===== src/rtl/expr_sequencer.sv =====
// expr_sequencer: shares one infix->postfix converter + postfix evaluator chain
// between two token requesters. The chain is locked to one requester for a
// whole expression (round-robin on contention). Tokens are forwarded one at a
// time with the converter STB/BUSY handshake, the end marker is issued, and the
// evaluator result (or a timeout error) is returned to the owner.
//
// Ports
//   CLK, RST          clock, synchronous active-low reset
//   REQ/GNT           per-requester slot request / one-hot grant
//   TOK_*             per-requester token stream, TOK_ACK pulses on capture
//   RES_*             shared result bus, RES_STB held per owner until RES_ACK
//   INPUT_SIGN/SIGN_STB, INPUT_NUMBER/NUMBER_STB, CONV_BUSY   converter side
//   EVAL_READY/EVAL_OUT                                       evaluator side
module expr_sequencer #(
    parameter int unsigned DATA_W = 8,
    parameter int unsigned RES_W  = 32,
    parameter int unsigned TMO    = 1024
) (
    input  logic                  CLK,
    input  logic                  RST,
    input  logic [1:0]            REQ,
    output logic [1:0]            GNT,
    input  logic [1:0]            TOK_STB,
    input  logic [1:0]            TOK_IS_SIGN,
    input  logic [2*DATA_W-1:0]   TOK_DATA,
    input  logic [1:0]            TOK_LAST,
    output logic [1:0]            TOK_ACK,
    output logic [RES_W-1:0]      RES_DATA,
    output logic                  RES_ERR,
    output logic [1:0]            RES_STB,
    input  logic [1:0]            RES_ACK,
    output logic [DATA_W-1:0]     INPUT_SIGN,
    output logic                  SIGN_STB,
    output logic [DATA_W-1:0]     INPUT_NUMBER,
    output logic                  NUMBER_STB,
    input  logic                  CONV_BUSY,
    input  logic                  EVAL_READY,
    input  logic [RES_W-1:0]      EVAL_OUT
);

    localparam int unsigned CNT_W = $clog2(TMO);
    localparam logic [CNT_W-1:0] CNT_LAST = CNT_W'(TMO - 1);

    typedef enum logic [2:0] {
        S_IDLE,
        S_FEED,
        S_ISSUE,
        S_FLUSH,
        S_WAIT_RES,
        S_RETURN
    } state_t;

    state_t              state_q, state_d;
    logic [1:0]          gnt_q, gnt_d;
    logic                rr_q, rr_d;
    logic [1:0]          tok_ack_q, tok_ack_d;
    logic                tok_is_sign_q, tok_is_sign_d;
    logic [DATA_W-1:0]   tok_data_q, tok_data_d;
    logic                tok_last_q, tok_last_d;
    logic                sign_stb_q, sign_stb_d;
    logic                number_stb_q, number_stb_d;
    logic [DATA_W-1:0]   input_sign_q, input_sign_d;
    logic [DATA_W-1:0]   input_number_q, input_number_d;
    logic [CNT_W-1:0]    cnt_q, cnt_d;
    logic [RES_W-1:0]    res_data_q, res_data_d;
    logic                res_err_q, res_err_d;
    logic [1:0]          res_stb_q, res_stb_d;

    logic                owner_c;
    logic                grant_idx_c;
    logic                stb_active_c;
    logic [DATA_W-1:0]   owner_data_c;

    // Owner index is the upper grant bit; only meaningful while granted.
    assign owner_c      = gnt_q[1];
    assign stb_active_c = sign_stb_q | number_stb_q;
    assign owner_data_c = owner_c ? TOK_DATA[DATA_W +: DATA_W] : TOK_DATA[0 +: DATA_W];

    // Next-state and output computation.
    always_comb begin
        state_d        = state_q;
        gnt_d          = gnt_q;
        rr_d           = rr_q;
        tok_ack_d      = 2'b00;
        tok_is_sign_d  = tok_is_sign_q;
        tok_data_d     = tok_data_q;
        tok_last_d     = tok_last_q;
        sign_stb_d     = sign_stb_q;
        number_stb_d   = number_stb_q;
        input_sign_d   = input_sign_q;
        input_number_d = input_number_q;
        cnt_d          = cnt_q;
        res_data_d     = res_data_q;
        res_err_d      = res_err_q;
        res_stb_d      = res_stb_q;
        grant_idx_c    = 1'b0;

        unique case (state_q)
            S_IDLE: begin
                if (|REQ) begin
                    // On contention the requester that did not win last time goes first.
                    grant_idx_c = (REQ == 2'b11) ? ~rr_q : REQ[1];
                    gnt_d       = grant_idx_c ? 2'b10 : 2'b01;
                    rr_d        = grant_idx_c;
                    state_d     = S_FEED;
                end
            end

            S_FEED: begin
                if (TOK_STB[owner_c]) begin
                    tok_is_sign_d = TOK_IS_SIGN[owner_c];
                    tok_data_d    = owner_data_c;
                    tok_last_d    = TOK_LAST[owner_c];
                    tok_ack_d     = owner_c ? 2'b10 : 2'b01;
                    state_d       = S_ISSUE;
                end
            end

            S_ISSUE: begin
                // Strobe is raised only once the converter is idle and held until it
                // reports BUSY, which is the converter's acknowledgement.
                if (stb_active_c) begin
                    if (CONV_BUSY) begin
                        sign_stb_d   = 1'b0;
                        number_stb_d = 1'b0;
                        state_d      = tok_last_q ? S_FLUSH : S_FEED;
                    end
                end else if (!CONV_BUSY) begin
                    if (tok_is_sign_q) begin
                        sign_stb_d   = 1'b1;
                        input_sign_d = tok_data_q;
                    end else begin
                        number_stb_d   = 1'b1;
                        input_number_d = tok_data_q;
                    end
                end
            end

            S_FLUSH: begin
                // End-of-expression marker: both strobes in the same cycle.
                if (stb_active_c) begin
                    if (CONV_BUSY) begin
                        sign_stb_d   = 1'b0;
                        number_stb_d = 1'b0;
                        cnt_d        = '0;
                        state_d      = S_WAIT_RES;
                    end
                end else if (!CONV_BUSY) begin
                    sign_stb_d   = 1'b1;
                    number_stb_d = 1'b1;
                end
            end

            S_WAIT_RES: begin
                // A ready result takes priority over a timeout in the same cycle.
                if (EVAL_READY) begin
                    res_data_d = EVAL_OUT;
                    res_err_d  = 1'b0;
                    res_stb_d  = gnt_q;
                    state_d    = S_RETURN;
                end else if (cnt_q == CNT_LAST) begin
                    res_data_d = '0;
                    res_err_d  = 1'b1;
                    res_stb_d  = gnt_q;
                    state_d    = S_RETURN;
                end else begin
                    cnt_d = cnt_q + CNT_W'(1);
                end
            end

            S_RETURN: begin
                if (|(RES_ACK & res_stb_q)) begin
                    res_stb_d = 2'b00;
                    gnt_d     = 2'b00;
                    state_d   = S_IDLE;
                end
            end

            default: begin
                state_d = S_IDLE;
            end
        endcase
    end

    // State and output registers.
    always_ff @(posedge CLK) begin
        if (!RST) begin
            state_q        <= S_IDLE;
            gnt_q          <= 2'b00;
            rr_q           <= 1'b1;
            tok_ack_q      <= 2'b00;
            tok_is_sign_q  <= 1'b0;
            tok_data_q     <= '0;
            tok_last_q     <= 1'b0;
            sign_stb_q     <= 1'b0;
            number_stb_q   <= 1'b0;
            input_sign_q   <= '0;
            input_number_q <= '0;
            cnt_q          <= '0;
            res_data_q     <= '0;
            res_err_q      <= 1'b0;
            res_stb_q      <= 2'b00;
        end else begin
            state_q        <= state_d;
            gnt_q          <= gnt_d;
            rr_q           <= rr_d;
            tok_ack_q      <= tok_ack_d;
            tok_is_sign_q  <= tok_is_sign_d;
            tok_data_q     <= tok_data_d;
            tok_last_q     <= tok_last_d;
            sign_stb_q     <= sign_stb_d;
            number_stb_q   <= number_stb_d;
            input_sign_q   <= input_sign_d;
            input_number_q <= input_number_d;
            cnt_q          <= cnt_d;
            res_data_q     <= res_data_d;
            res_err_q      <= res_err_d;
            res_stb_q      <= res_stb_d;
        end
    end

    assign GNT          = gnt_q;
    assign TOK_ACK      = tok_ack_q;
    assign RES_DATA     = res_data_q;
    assign RES_ERR      = res_err_q;
    assign RES_STB      = res_stb_q;
    assign INPUT_SIGN   = input_sign_q;
    assign SIGN_STB     = sign_stb_q;
    assign INPUT_NUMBER = input_number_q;
    assign NUMBER_STB   = number_stb_q;

endmodule

===== config.mk =====
export PLATFORM = ihp-sg13g2
export DESIGN_NAME = expr_sequencer
export DESIGN_NICKNAME = d
export VERILOG_FILES = /design/src/rtl/expr_sequencer.sv
export SDC_FILE = /design/constraint.sdc
export NUM_CORES = 1
export LEC_CHECK = 0
export BUFFER_PORTS_ARGS = -buffer_cell sg13g2_buf_2
export CAP_MARGIN = 30
export CORE_MARGIN = 22
export CORE_UTILIZATION = 40
export DETAILED_ROUTE_END_ITERATION = 8
export PLACE_DENSITY = 0.64
export SYNTH_ARGS = -nofsm -noshare
export SYNTH_HDL_FRONTEND = slang
export SYNTH_SLANG_ARGS = --single-unit

===== constraint.sdc =====
create_clock -name CLK -period 1.88 [get_ports CLK]
set_input_delay 0.094 -clock CLK [delete_from_list [all_inputs] [get_ports CLK]]
set_output_delay 0.094 -clock CLK [all_outputs]
set_load 0.005 [all_outputs]

==> key figures, run 1 <==
Status
  – Outcome: complete, but fails checks
  – Failing checks: fanout limit

Power and ir drop
  – VDD IR max: 0.00582 V
  – Leak: 0.513 µW
  – PnR Total Power: 3850 µW
  – PwrDens: 397 mW/mm²

Finish
  – Register area: 0.00397 mm²
  – Antenna cells: 0
  – Multi-input gate area: 0.00262 mm²
  – Share of cells above drive strength 1: 22.3%
  – Area grow syn2layout: 37.3%
  – Final net count: 730
  – FILL cells: 943

Timing
  – Part of the cycle the worst path needs: 80.7%
  – Worst setup margin: 0.362 ns
  – Max-fanout violation count: 1
  – Max-slew violation count: 0
  – Setup Total Neg Slack: 0 ns
  – Rel. slew slack: 87.1%
  – Peak Freq: 659 MHz
  – Final hold violations: 0
  – Clock Skew: 0.00659 ns
  – RSZ-0062 raised after global routing: false
  – Post-route minimum period: 1.52 ns
  – Setup Viol. Count Final: 0
  – Worst-margin pin slew: 0.324 ns

Floorplan
  – Core box area: 0.0170 mm²
  – Die area: 0.0313 mm²
  – Chip height: 177 µm
  – Starting Density: 41.5%
  – FP Rows: 34
  – Ports: 119
  – Die Wd: 177 µm
  – # Taps: 0

Clock network
  – TritonCTS clock tree: built
  – Worst-path clk slew: 0.04 ns
  – Root Buffer: buf_4
  – # resized after CTS: 0
  – Worst-Skew Late Latency: 0.33 ns
  – # Post-CTS Setup Buffers: 0
  – Clock Sinks: 81
  – TritonCTS Buffers: 17
  – H-tree depth: 4
  – Cts hold-fix bufs: 35
  – Clk buf depth: 2

Place
  – Placed wire-length estimate: 12000 µm
  – Gpl congestion: 0.568
  – Number of I/O port buffers: 118
  – Pre-CTS setup slack: 0.392 ns

Worst setup path
  – Critical path type: flop to flop
  – Critical path capture point type: flop
  – Worst path required time: 2.07 ns
  – Crit Path Max Fanout: 8
  – CP Launch Type: flop
  – Critical path arrival: 1.70 ns

Yosys
  – Top post-synthesis cells by area: dfrbpq_1 56%, o21ai_1 8.1%, nand2_1 5.5%, mux2_1 5.1%, inv_1 3.0%
  – Cells after Synth: 409
  – Syn avg cell area: 17.3 µm²
  – Synth cell types: 33
  – XOR/XNOR Fraction of Synth Area: 0%
  – Post-synthesis compound-gate area fraction: 11.8%
  – Simple-Gate Fraction of Synth Area: 20.1%
  – Post-synthesis sequential area ratio: 56.1%
  – Synth area leader: dfrbpq_1
  – Mux share of post-synthesis cell area: 5.13%
  – Synth top area share: 56.1%
  – YS warnings: 1
  – Combinational family with the most area after synthesis: simple AND/OR/NAND/NOR gates
  – Flops & latches, synth: 81
  – Mapped Area: 0.00707 mm²
  – Most used flip-flop cell after synthesis: dfrbpq_1

Detailed routing
  – Metal4 routed WL: 139 µm
  – Iteration-0 DRC count of the detailed router: 174
  – Avg WL per Cell: 23.3 µm
  – Residual DRC: 0
  – Top sig layer: Metal4
  – DR vias/cell: 5.12
  – Antenna viol nets, final: 0
  – Metal3 wire length: 7130 µm
  – DRT Metal2 WL: 8580 µm
  – DRT Pass-1 Iters: 4
  – Total number of vias: 3486
  – Routed WL: 15900 µm

GRT
  – Initial antenna violation count: 0
  – Total GRT Usage: 6.96%
  – Largest net degree at the start of global routing: 17
  – First-pass GRT wire length: 24700 µm
  – Vias in the first global route: 3712
  – Gr ovfl total: 0

Flow run
  – Max-Cap Viols: 0

Hold path
  – Hold/Removal Path Class: input port to flop
==> final timing paths <==
check	start	depth (start not counted)	to	slack, ns
setup / recovery	state_q[2]	6	RES_DATA[15]	0.36
hold / removal	CONV_BUSY	4	NUMBER_STB	0.06
setup reg to reg	state_q[2]	6	RES_DATA[15]	0.36
hold reg to reg	RES_ERR	2	RES_ERR	0.30
==> routing by layer <==
layer / GRT usage, % / vias up
Metal5: 0 / -
Metal4: 0 / 0
Metal3: 11.1 / 41
Metal2: 17.4 / 1574
Metal1: - / 1871
==> synth_stat cells (2+ instances only) <==
cell type and n:
nand4_1 7, nor3_2 11, nor2_1 27, dfrbpq_1 81, buf_4 2, buf_2 8, mux2_1 20, nand2b_1 4
buf_1 5, buf_8 5, inv_1 39, nand3b_1 5, nor3_1 9, and3_1 2, o21ai_1 63, nor2b_1 13
nand2_1 54, and2_1 10, nand3_1 8, a21oi_1 23
==> sequential cells by signal, indices dropped and copies added, names as in the netlist <==
name,flops
RES_DATA,32
cnt_q,10
INPUT_NUMBER,8
INPUT_SIGN,8
tok_data_q,8
state_q,3
GNT,2
RES_STB,2
TOK_ACK,2
NUMBER_STB,1
RES_ERR,1
SIGN_STB,1
rr_q,1
tok_is_sign_q,1
tok_last_q,1
==> logic make-up after synthesis <==
family                 Yosys count
AO/OA/AOI/OAI                   90
buffers and inverters           60
flip-flops                      81
multiplexers                    20
other                            1
AND/OR/NAND/NOR                157
==> cell usage in the layout, fill, tap and decap left out, types with 2 or more instances in the layout <==
master / count
nand2b_1: 4
mux2_1: 20
nand3_1: 8
nor2_1: 27
buf_2: 118
dlygate4sd3_1: 35
o21ai_1: 63
nor3_1: 9
and2_1: 10
buf_8: 16
dfrbpq_1: 81
nand2_1: 54
nor2b_1: 13
tiehi: 81
buf_1: 27
nor3_2: 11
inv_1: 54
nand4_1: 7
nand3b_1: 5
and3_1: 2
a21oi_1: 23
==> power by group <==
part	internal, µW	total, µW	switching (µW)
combinational	149	293	144
clock	665	1140	478
sequential	2390	2410	26.9
==> per-stage QoR <==
stage / utilization (%) / hold slack [ns] / area [µm²] / instances
CTS: 57.0 / 0.0483 / 9710 / 681
floorplan: - / 0.190 / 7650 / 489
finish: 57.0 / 0.0608 / 9710 / 681
detailed placement: 50.9 / 0.258 / 8660 / 614
global route: 57.0 / 0.0429 / 9710 / 681
global placement: 50.9 / 0.254 / 8660 / 614
==> layout make-up <==
cell class | instances | area share, %
clock inverters | 15 | 0.841
repair buffers | 180 | 18.9
flip-flops and latches | 81 | 40.9
tie cells | 81 | 6.06
inverters | 40 | 2.26
clock buffers | 17 | 4.04
multi-input cells | 267 | 27.0
==> worst max-delay path, cell delays in order, from the launching register on <==
cell and delay [ns]:
dfrbpq_1 0.23, nor2b_2 0.16, nand3_1 0.25, nor2_1 0.34, buf_1 0.24, nand2_1 0.09
o21ai_1 0.06
(Power assumes the default switching activity.)
==> run 2: changes to the inputs <==
Clock period 1.88 ns to 1.4 ns, I/O delays scaled along.
==> run 2 against run 1 <==
- the run still ends with fanout limit unresolved
- clock power up 34%
- clock-buffer cell count unchanged
- clock skew about the same
- fmax is 20% higher
- flip-flop and latch count stayed put
- via count grew 0.52%
- critical path depth increased by 1
- worst hold slack lost 0.034 ns
- wire length fell by 0.90%
- final cell count grew 1.6%
- critical endpoint is now RES_DATA[30]
- largest power group unchanged
==> key figures, run 2 (synthesis gave the netlist of run 1 again) <==
GRT
  – First-pass GRT wire length: 24200 µm (was 24700 µm)
  – Vias in the first global route: 3729 (was 3712)
  – Initial antenna violation count: 0 (unchanged)
  – Largest net degree at the start of global routing: 17 (unchanged)
  – Gr ovfl total: 0 (unchanged)
  – Total GRT Usage: 6.95% (was 6.96%)

Finish
  – Most common cell after layout, fill and taps aside: buf_2 (unchanged)
  – Antenna cells: 0 (unchanged)
  – Most frequent cells in the layout: 120 x buf_2, 81 x dfrbpq_1, 81 x tiehi, 63 x o21ai_1 (was 118 x buf_2, 81 x dfrbpq_1, 81 x tiehi, 63 x o21ai_1)
  – Max FFs per register: 32 (unchanged)
  – FILL cells: 936 (was 943)
  – Fin util: 57.7% (was 57.0%)
  – Area grow syn2layout: 39.0% (was 37.3%)
  – Final net count: 741 (was 730)
  – Final instance area: 0.00983 mm² (was 0.00971 mm²)
  – Share of cells above drive strength 1: 22.7% (was 22.3%)

Detailed routing
  – Metal4 routed WL: 259 µm (was 139 µm)
  – DR vias/cell: 5.06 (was 5.12)
  – Routed WL: 15700 µm (was 15900 µm)
  – Metal3 wire length: 7090 µm (was 7130 µm)
  – Residual DRC: 0 (unchanged)
  – Avg WL per Cell: 22.7 µm (was 23.3 µm)
  – Iteration-0 DRC count of the detailed router: 114 (was 174)
  – DRT Metal2 WL: 8360 µm (was 8580 µm)
  – DRT Pass-1 Iters: 4 (unchanged)
  – Total number of vias: 3504 (was 3486)
  – Antenna viol nets, final: 0 (unchanged)

Clock network
  – TritonCTS clock tree: built (unchanged)
  – Worst-Skew Late Latency: 0.33 ns (about the same)
  – TritonCTS Buffers: 17 (unchanged)
  – Root Buffer: buf_4 (unchanged)
  – Worst-path clk slew: 0.03 ns (was 0.04 ns)
  – Clk buf depth: 2 (unchanged)
  – H-tree depth: 4 (unchanged)
  – Clock Sinks: 81 (unchanged)

Timing
  – Post-route minimum period: 1.27 ns (was 1.52 ns)
  – Max-fanout violation count: 1 (unchanged)
  – Peak Freq: 789 MHz (was 659 MHz)
  – Rel. slew slack: 88.7% (was 87.1%)
  – Max-slew violation count: 0 (unchanged)
  – Final hold violations: 0 (unchanged)
  – Worst-margin pin slew: 0.284 ns (was 0.324 ns)
  – Setup Viol. Count Final: 0 (unchanged)
  – Part of the cycle the worst path needs: 90.5% (was 80.7%)
  – Clock Skew: 0.00637 ns (was 0.00659 ns)

Floorplan
  – Core box area: 0.0170 mm² (unchanged)
  – Chip height: 177 µm (unchanged)
  – FP Rows: 34 (unchanged)
  – Die area: 0.0313 mm² (unchanged)
  – Starting Density: 41.5% (unchanged)
  – # Taps: 0 (unchanged)
  – Die Wd: 177 µm (unchanged)
  – Ports: 119 (unchanged)

Status
  – Outcome: complete, but fails checks (unchanged)
  – Failing checks: fanout limit (unchanged)

Worst setup path
  – Crit path max-delay family: simple AND/OR/NAND/NOR gates (unchanged)
  – CP max-delay cell: dfrbpq_1 (was nor2_1)
  – Cells along the critical path: nor2b_2, nand3_1, nor2_1, buf_4, buf_1, nand2_1, o21ai_1 (was nor2b_2, nand3_1, nor2_1, buf_1, nand2_1, o21ai_1)
  – Crit Path Max Fanout: 8 (unchanged)
  – Critical path arrival: 1.46 ns (was 1.70 ns)
  – Critical path capture point type: flop (unchanged)
  – WP buf/inv: 2 (was 1)
  – Critical path's largest stage delay: 0.24 ns (was 0.34 ns)
  – Worst path required time: 1.59 ns (was 2.07 ns)
  – CP Launch Type: flop (unchanged)
  – Critical path type: flop to flop (unchanged)

Power and ir drop
  – VDD IR max: 0.0288 V (was 0.00582 V)
  – Leak: 0.508 µW (was 0.513 µW)
  – PwrDens: 527 mW/mm² (was 397 mW/mm²)
  – PnR Total Power: 5180 µW (was 3850 µW)

Flow run
  – Max-Cap Viols: 0 (unchanged)

Place
  – Placed wire-length estimate: 12100 µm (was 12000 µm)
  – Placed cell area: 0.00874 mm² (was 0.00866 mm²)
  – Gpl congestion: 0.560 (was 0.568)
  – Number of I/O port buffers: 118 (unchanged)

Hold path
  – Hold/Removal Path Class: input port to flop (unchanged)
## run 2: cell count changes in the layout (fill, tap and decap cells not counted)
| cell | change |
|---|---|
| buf_1 | +6 |
| dlygate4sd3_1 | +1 |
| buf_2 | +2 |
| buf_4 | +1 |
| nor3_2 | +1 |
| buf_8 | +1 |
| nor3_1 | -1 |
## run 2: area by class of cell
| class | instances | area [µm²] | area share [%] |
|---|---|---|---|
| Sequential cell | 81 | 3970 | 40.4 |
| Inverter | 40 | 220 | 2.23 |
| Tie cell | 81 | 588 | 5.98 |
| Clock inverter | 15 | 81.6 | 0.831 |
| Clock buffer | 17 | 392 | 3.99 |
| Multi-Input combinational cell | 267 | 2630 | 26.7 |
| Timing Repair Buffer | 191 | 1950 | 19.9 |
## run 2: tightest hold or removal path: stages
cell     delay, ns
buf_2         0.09
nor2_1        0.06
nand2_1       0.05
o21ai_1       0.05
## run 2: path summary, 6_finish.rpt
path,from,endpoint,slack [ns],cells after the start
worst max-delay path,state_q[2],RES_DATA[30],0.13,7
worst max register to register,state_q[2],RES_DATA[30],0.13,7
worst min register to register,cnt_q[9],cnt_q[9],0.29,2
worst min-delay path,EVAL_READY,cnt_q[8],0.03,4
## run 2: metrics by stage
stage               setup slack (ns)  hold slack (ns)  setup TNS, ns  std cells
floorplan                      0.347            0.166              0        489
global placement               0.176            0.230              0        621
detailed placement             0.122            0.235              0        621
CTS                           0.0603          0.00714              0        689
global route                -0.00222           0.0238       -0.00222        692
finish                         0.133           0.0264              0        692
## run 2: timing repair
action | in CTS | in global routing
endpoints found under the setup margin | 0 | 17
setup buffers | 0 | 3
hold buffers | 36 | 0
gates resized for setup | 0 | 1
endpoints found under the hold margin | 38 | 0
## run 2: power breakdown
group          switching (µW)  internal (µW)
logic                     192            210
clock network             639            893
registers                38.9           3200
## run 2: per-layer routing
layer | up-vias | share of wire [%] | GRT usage [%]
Metal4 | 0 | 1.6 | 0
Metal2 | 1553 | 53 | 17.5
Metal5 | - | 0 | 0
Metal1 | 1899 | - | -
Metal3 | 52 | 45 | 11.1
==> run 3: changes to the inputs <==
==> constraint.sdc (replaced) <==
create_clock -name CLK -period 1.4 [get_ports CLK]
set_input_delay 0.28 -clock CLK [delete_from_list [all_inputs] [get_ports CLK]]
set_output_delay 0.28 -clock CLK [all_outputs]
set_load 0.005 [all_outputs]
==> run 3 against run 2 <==
- the run still ends with fanout limit unresolved
- flip-flop and latch count is the same
- clock skew grew 0.0020 ns
- worst setup slack gained 0.012 ns
- non-clock buffer count shrank 39
- sequential power is essentially flat
- combinational power shrank 17%
- die area is the same
- fmax grew 0.94%
- critical endpoint is now RES_DATA[28]
- final cell count shrank 5.6%
- sequential share of layout area grew 2.8 points
==> key figures, run 3 (synthesis gave the netlist of run 1 again) <==
Clock network
  – # resized after CTS: 0 (unchanged)
  – Worst-Skew Late Latency: 0.34 ns (was 0.33 ns)
  – Clock Sinks: 81 (unchanged)
  – Clk buf depth: 2 (unchanged)
  – TritonCTS clock tree: built (unchanged)
  – TritonCTS Buffers: 17 (unchanged)
  – H-tree depth: 4 (unchanged)
  – Root Buffer: buf_4 (unchanged)
  – Cts hold-fix bufs: 0 (was 36)
  – Worst-path clk slew: 0.04 ns (was 0.03 ns)

Place
  – Placed wire-length estimate: 11800 µm (was 12100 µm)
  – Number of I/O port buffers: 118 (unchanged)
  – Placed cell area: 0.00871 mm² (was 0.00874 mm²)
  – Gpl congestion: 0.564 (was 0.560)

Timing
  – Setup Viol. Count Final: 0 (unchanged)
  – RSZ-0062 raised after global routing: false
  – Max-fanout violation count: 1 (unchanged)
  – Max-slew violation count: 0 (unchanged)
  – Rel. slew slack: 87.2% (was 88.7%)
  – Final hold slack: 0.101 ns (was 0.0264 ns)
  – Part of the cycle the worst path needs: 89.7% (was 90.5%)
  – Clock Skew: 0.00833 ns (was 0.00637 ns)
  – Post-route minimum period: 1.26 ns (was 1.27 ns)
  – Setup Total Neg Slack: 0 ns (unchanged)
  – Peak Freq: 796 MHz (was 789 MHz)
  – Final hold violations: 0 (unchanged)
  – Worst-margin pin slew: 0.321 ns (was 0.284 ns)

Worst setup path
  – Cell mode on critical path: o21ai_1
  – CP max-delay cell: dfrbpq_1 (unchanged)
  – Critical path type: flop to flop (unchanged)
  – Crit Path Max Fanout: 8 (unchanged)
  – Worst path required time: 1.61 ns (was 1.59 ns)
  – Critical path's largest stage delay: 0.23 ns (was 0.24 ns)
  – WP buf/inv: 1 (was 2)
  – Critical path capture point type: flop (unchanged)
  – Crit path max-delay family: simple AND/OR/NAND/NOR gates (unchanged)
  – Critical path arrival: 1.46 ns (about the same)
  – CP Launch Type: flop (unchanged)
  – Cells along the critical path: nand3_1, nor4_2, o21ai_1, nand2_2, buf_1, o21ai_1 (was nor2b_2, nand3_1, nor2_1, buf_4, buf_1, nand2_1, o21ai_1)

Status
  – Outcome: complete, but fails checks (unchanged)
  – Failing checks: fanout limit (unchanged)

Finish
  – Share of cells above drive strength 1: 23.7% (was 22.7%)
  – Most frequent cells in the layout: 121 x buf_2, 81 x dfrbpq_1, 81 x tiehi, 63 x o21ai_1 (was 120 x buf_2, 81 x dfrbpq_1, 81 x tiehi, 63 x o21ai_1)
  – Area grow syn2layout: 30.0% (was 39.0%)
  – Final instance area: 0.00919 mm² (was 0.00983 mm²)
  – Most common cell after layout, fill and taps aside: buf_2 (unchanged)
  – Max FFs per register: 32 (unchanged)
  – Final net count: 702 (was 741)
  – Antenna cells: 0 (unchanged)
  – Fin util: 54.0% (was 57.7%)

Power and ir drop
  – PnR Total Power: 5100 µW (was 5180 µW)
  – Leak: 0.531 µW (was 0.508 µW)
  – VDD IR max: 0.00908 V (was 0.0288 V)
  – PwrDens: 555 mW/mm² (was 527 mW/mm²)

GRT
  – Total GRT Usage: 6.23% (was 6.95%)
  – First-pass GRT wire length: 21800 µm (was 24200 µm)
  – Largest net degree at the start of global routing: 17 (unchanged)
  – Initial antenna violation count: 0 (unchanged)
  – Vias in the first global route: 3391 (was 3729)
  – Gr ovfl total: 0 (unchanged)

Hold path
  – Hold/Removal Path Class: input port to flop (unchanged)

Detailed routing
  – Total number of vias: 3220 (was 3504)
  – Avg WL per Cell: 22.2 µm (was 22.7 µm)
  – Residual DRC: 0 (unchanged)
  – DRT Metal2 WL: 7600 µm (was 8360 µm)
  – Metal4 routed WL: 54 µm (was 259 µm)
  – DR vias/cell: 4.93 (was 5.06)
  – Iteration-0 DRC count of the detailed router: 106 (was 114)
  – Metal3 wire length: 6840 µm (was 7090 µm)
  – Antenna viol nets, final: 0 (unchanged)
  – Routed WL: 14500 µm (was 15700 µm)
  – DRT Pass-1 Iters: 4 (unchanged)

Floorplan
  – Die Wd: 177 µm (unchanged)
  – FP Rows: 34 (unchanged)
  – Starting Density: 41.5% (unchanged)
  – Chip height: 177 µm (unchanged)
  – Die area: 0.0313 mm² (unchanged)
  – # Taps: 0 (unchanged)
  – Ports: 119 (unchanged)
  – Core box area: 0.0170 mm² (unchanged)

Flow run
  – Max-Cap Viols: 0 (unchanged)
run 3: per-stage QoR:
step	std cells	worst slack, ns
after global routing	653	0.00384
after CTS	652	0.126
after global placement	620	0.149
final	653	0.144
after detailed placement	620	0.130
after floorplan	489	0.347
run 3: worst paths after layout:
path	startpoint	slack (ns)	end	depth (start not counted)
min	EVAL_OUT[16]	0.10	RES_DATA[16]	3
max	cnt_q[5]	0.14	RES_DATA[28]	6
max reg2reg	cnt_q[5]	0.14	RES_DATA[28]	6
min reg2reg	cnt_q[9]	0.30	cnt_q[9]	2
run 3: power by group:
group	switching, µW	internal [µW]
combinational	180	152
clock	633	894
sequential	38.5	3200
run 3: final cells by class:
cell class / count / area, µm²
fillers: 975 / 7830
flip-flops and latches: 81 / 3970
multi-input cells: 267 / 2620
repair buffers: 152 / 1320
tie cells: 81 / 588
clock buffers: 17 / 392
inverters: 40 / 220
clock inverters: 15 / 81.6
run 3: what timing repair did:
item	in CTS	in global routing
hold endpoints to repair	0	0
setup buffers	0	1
endpoints found under the setup margin	0	2
run 3: worst reg2reg max path, stage delays in order (launching register included):
cell,delay (ns)
dfrbpq_1,0.23
nand3_1,0.16
nor4_2,0.21
o21ai_1,0.13
nand2_2,0.11
buf_1,0.20
o21ai_1,0.09
run 3: per-layer routing:
| layer | vias to the layer above | GRT usage (%) | share of wire (%) |
|---|---|---|---|
| Metal2 | 1385 | 15.0 | 52 |
| Metal3 | 12 | 10.4 | 47 |
| Metal1 | 1823 | - | - |
| Metal5 | - | 0 | 0 |
| Metal4 | 0 | 0 | 0.37 |
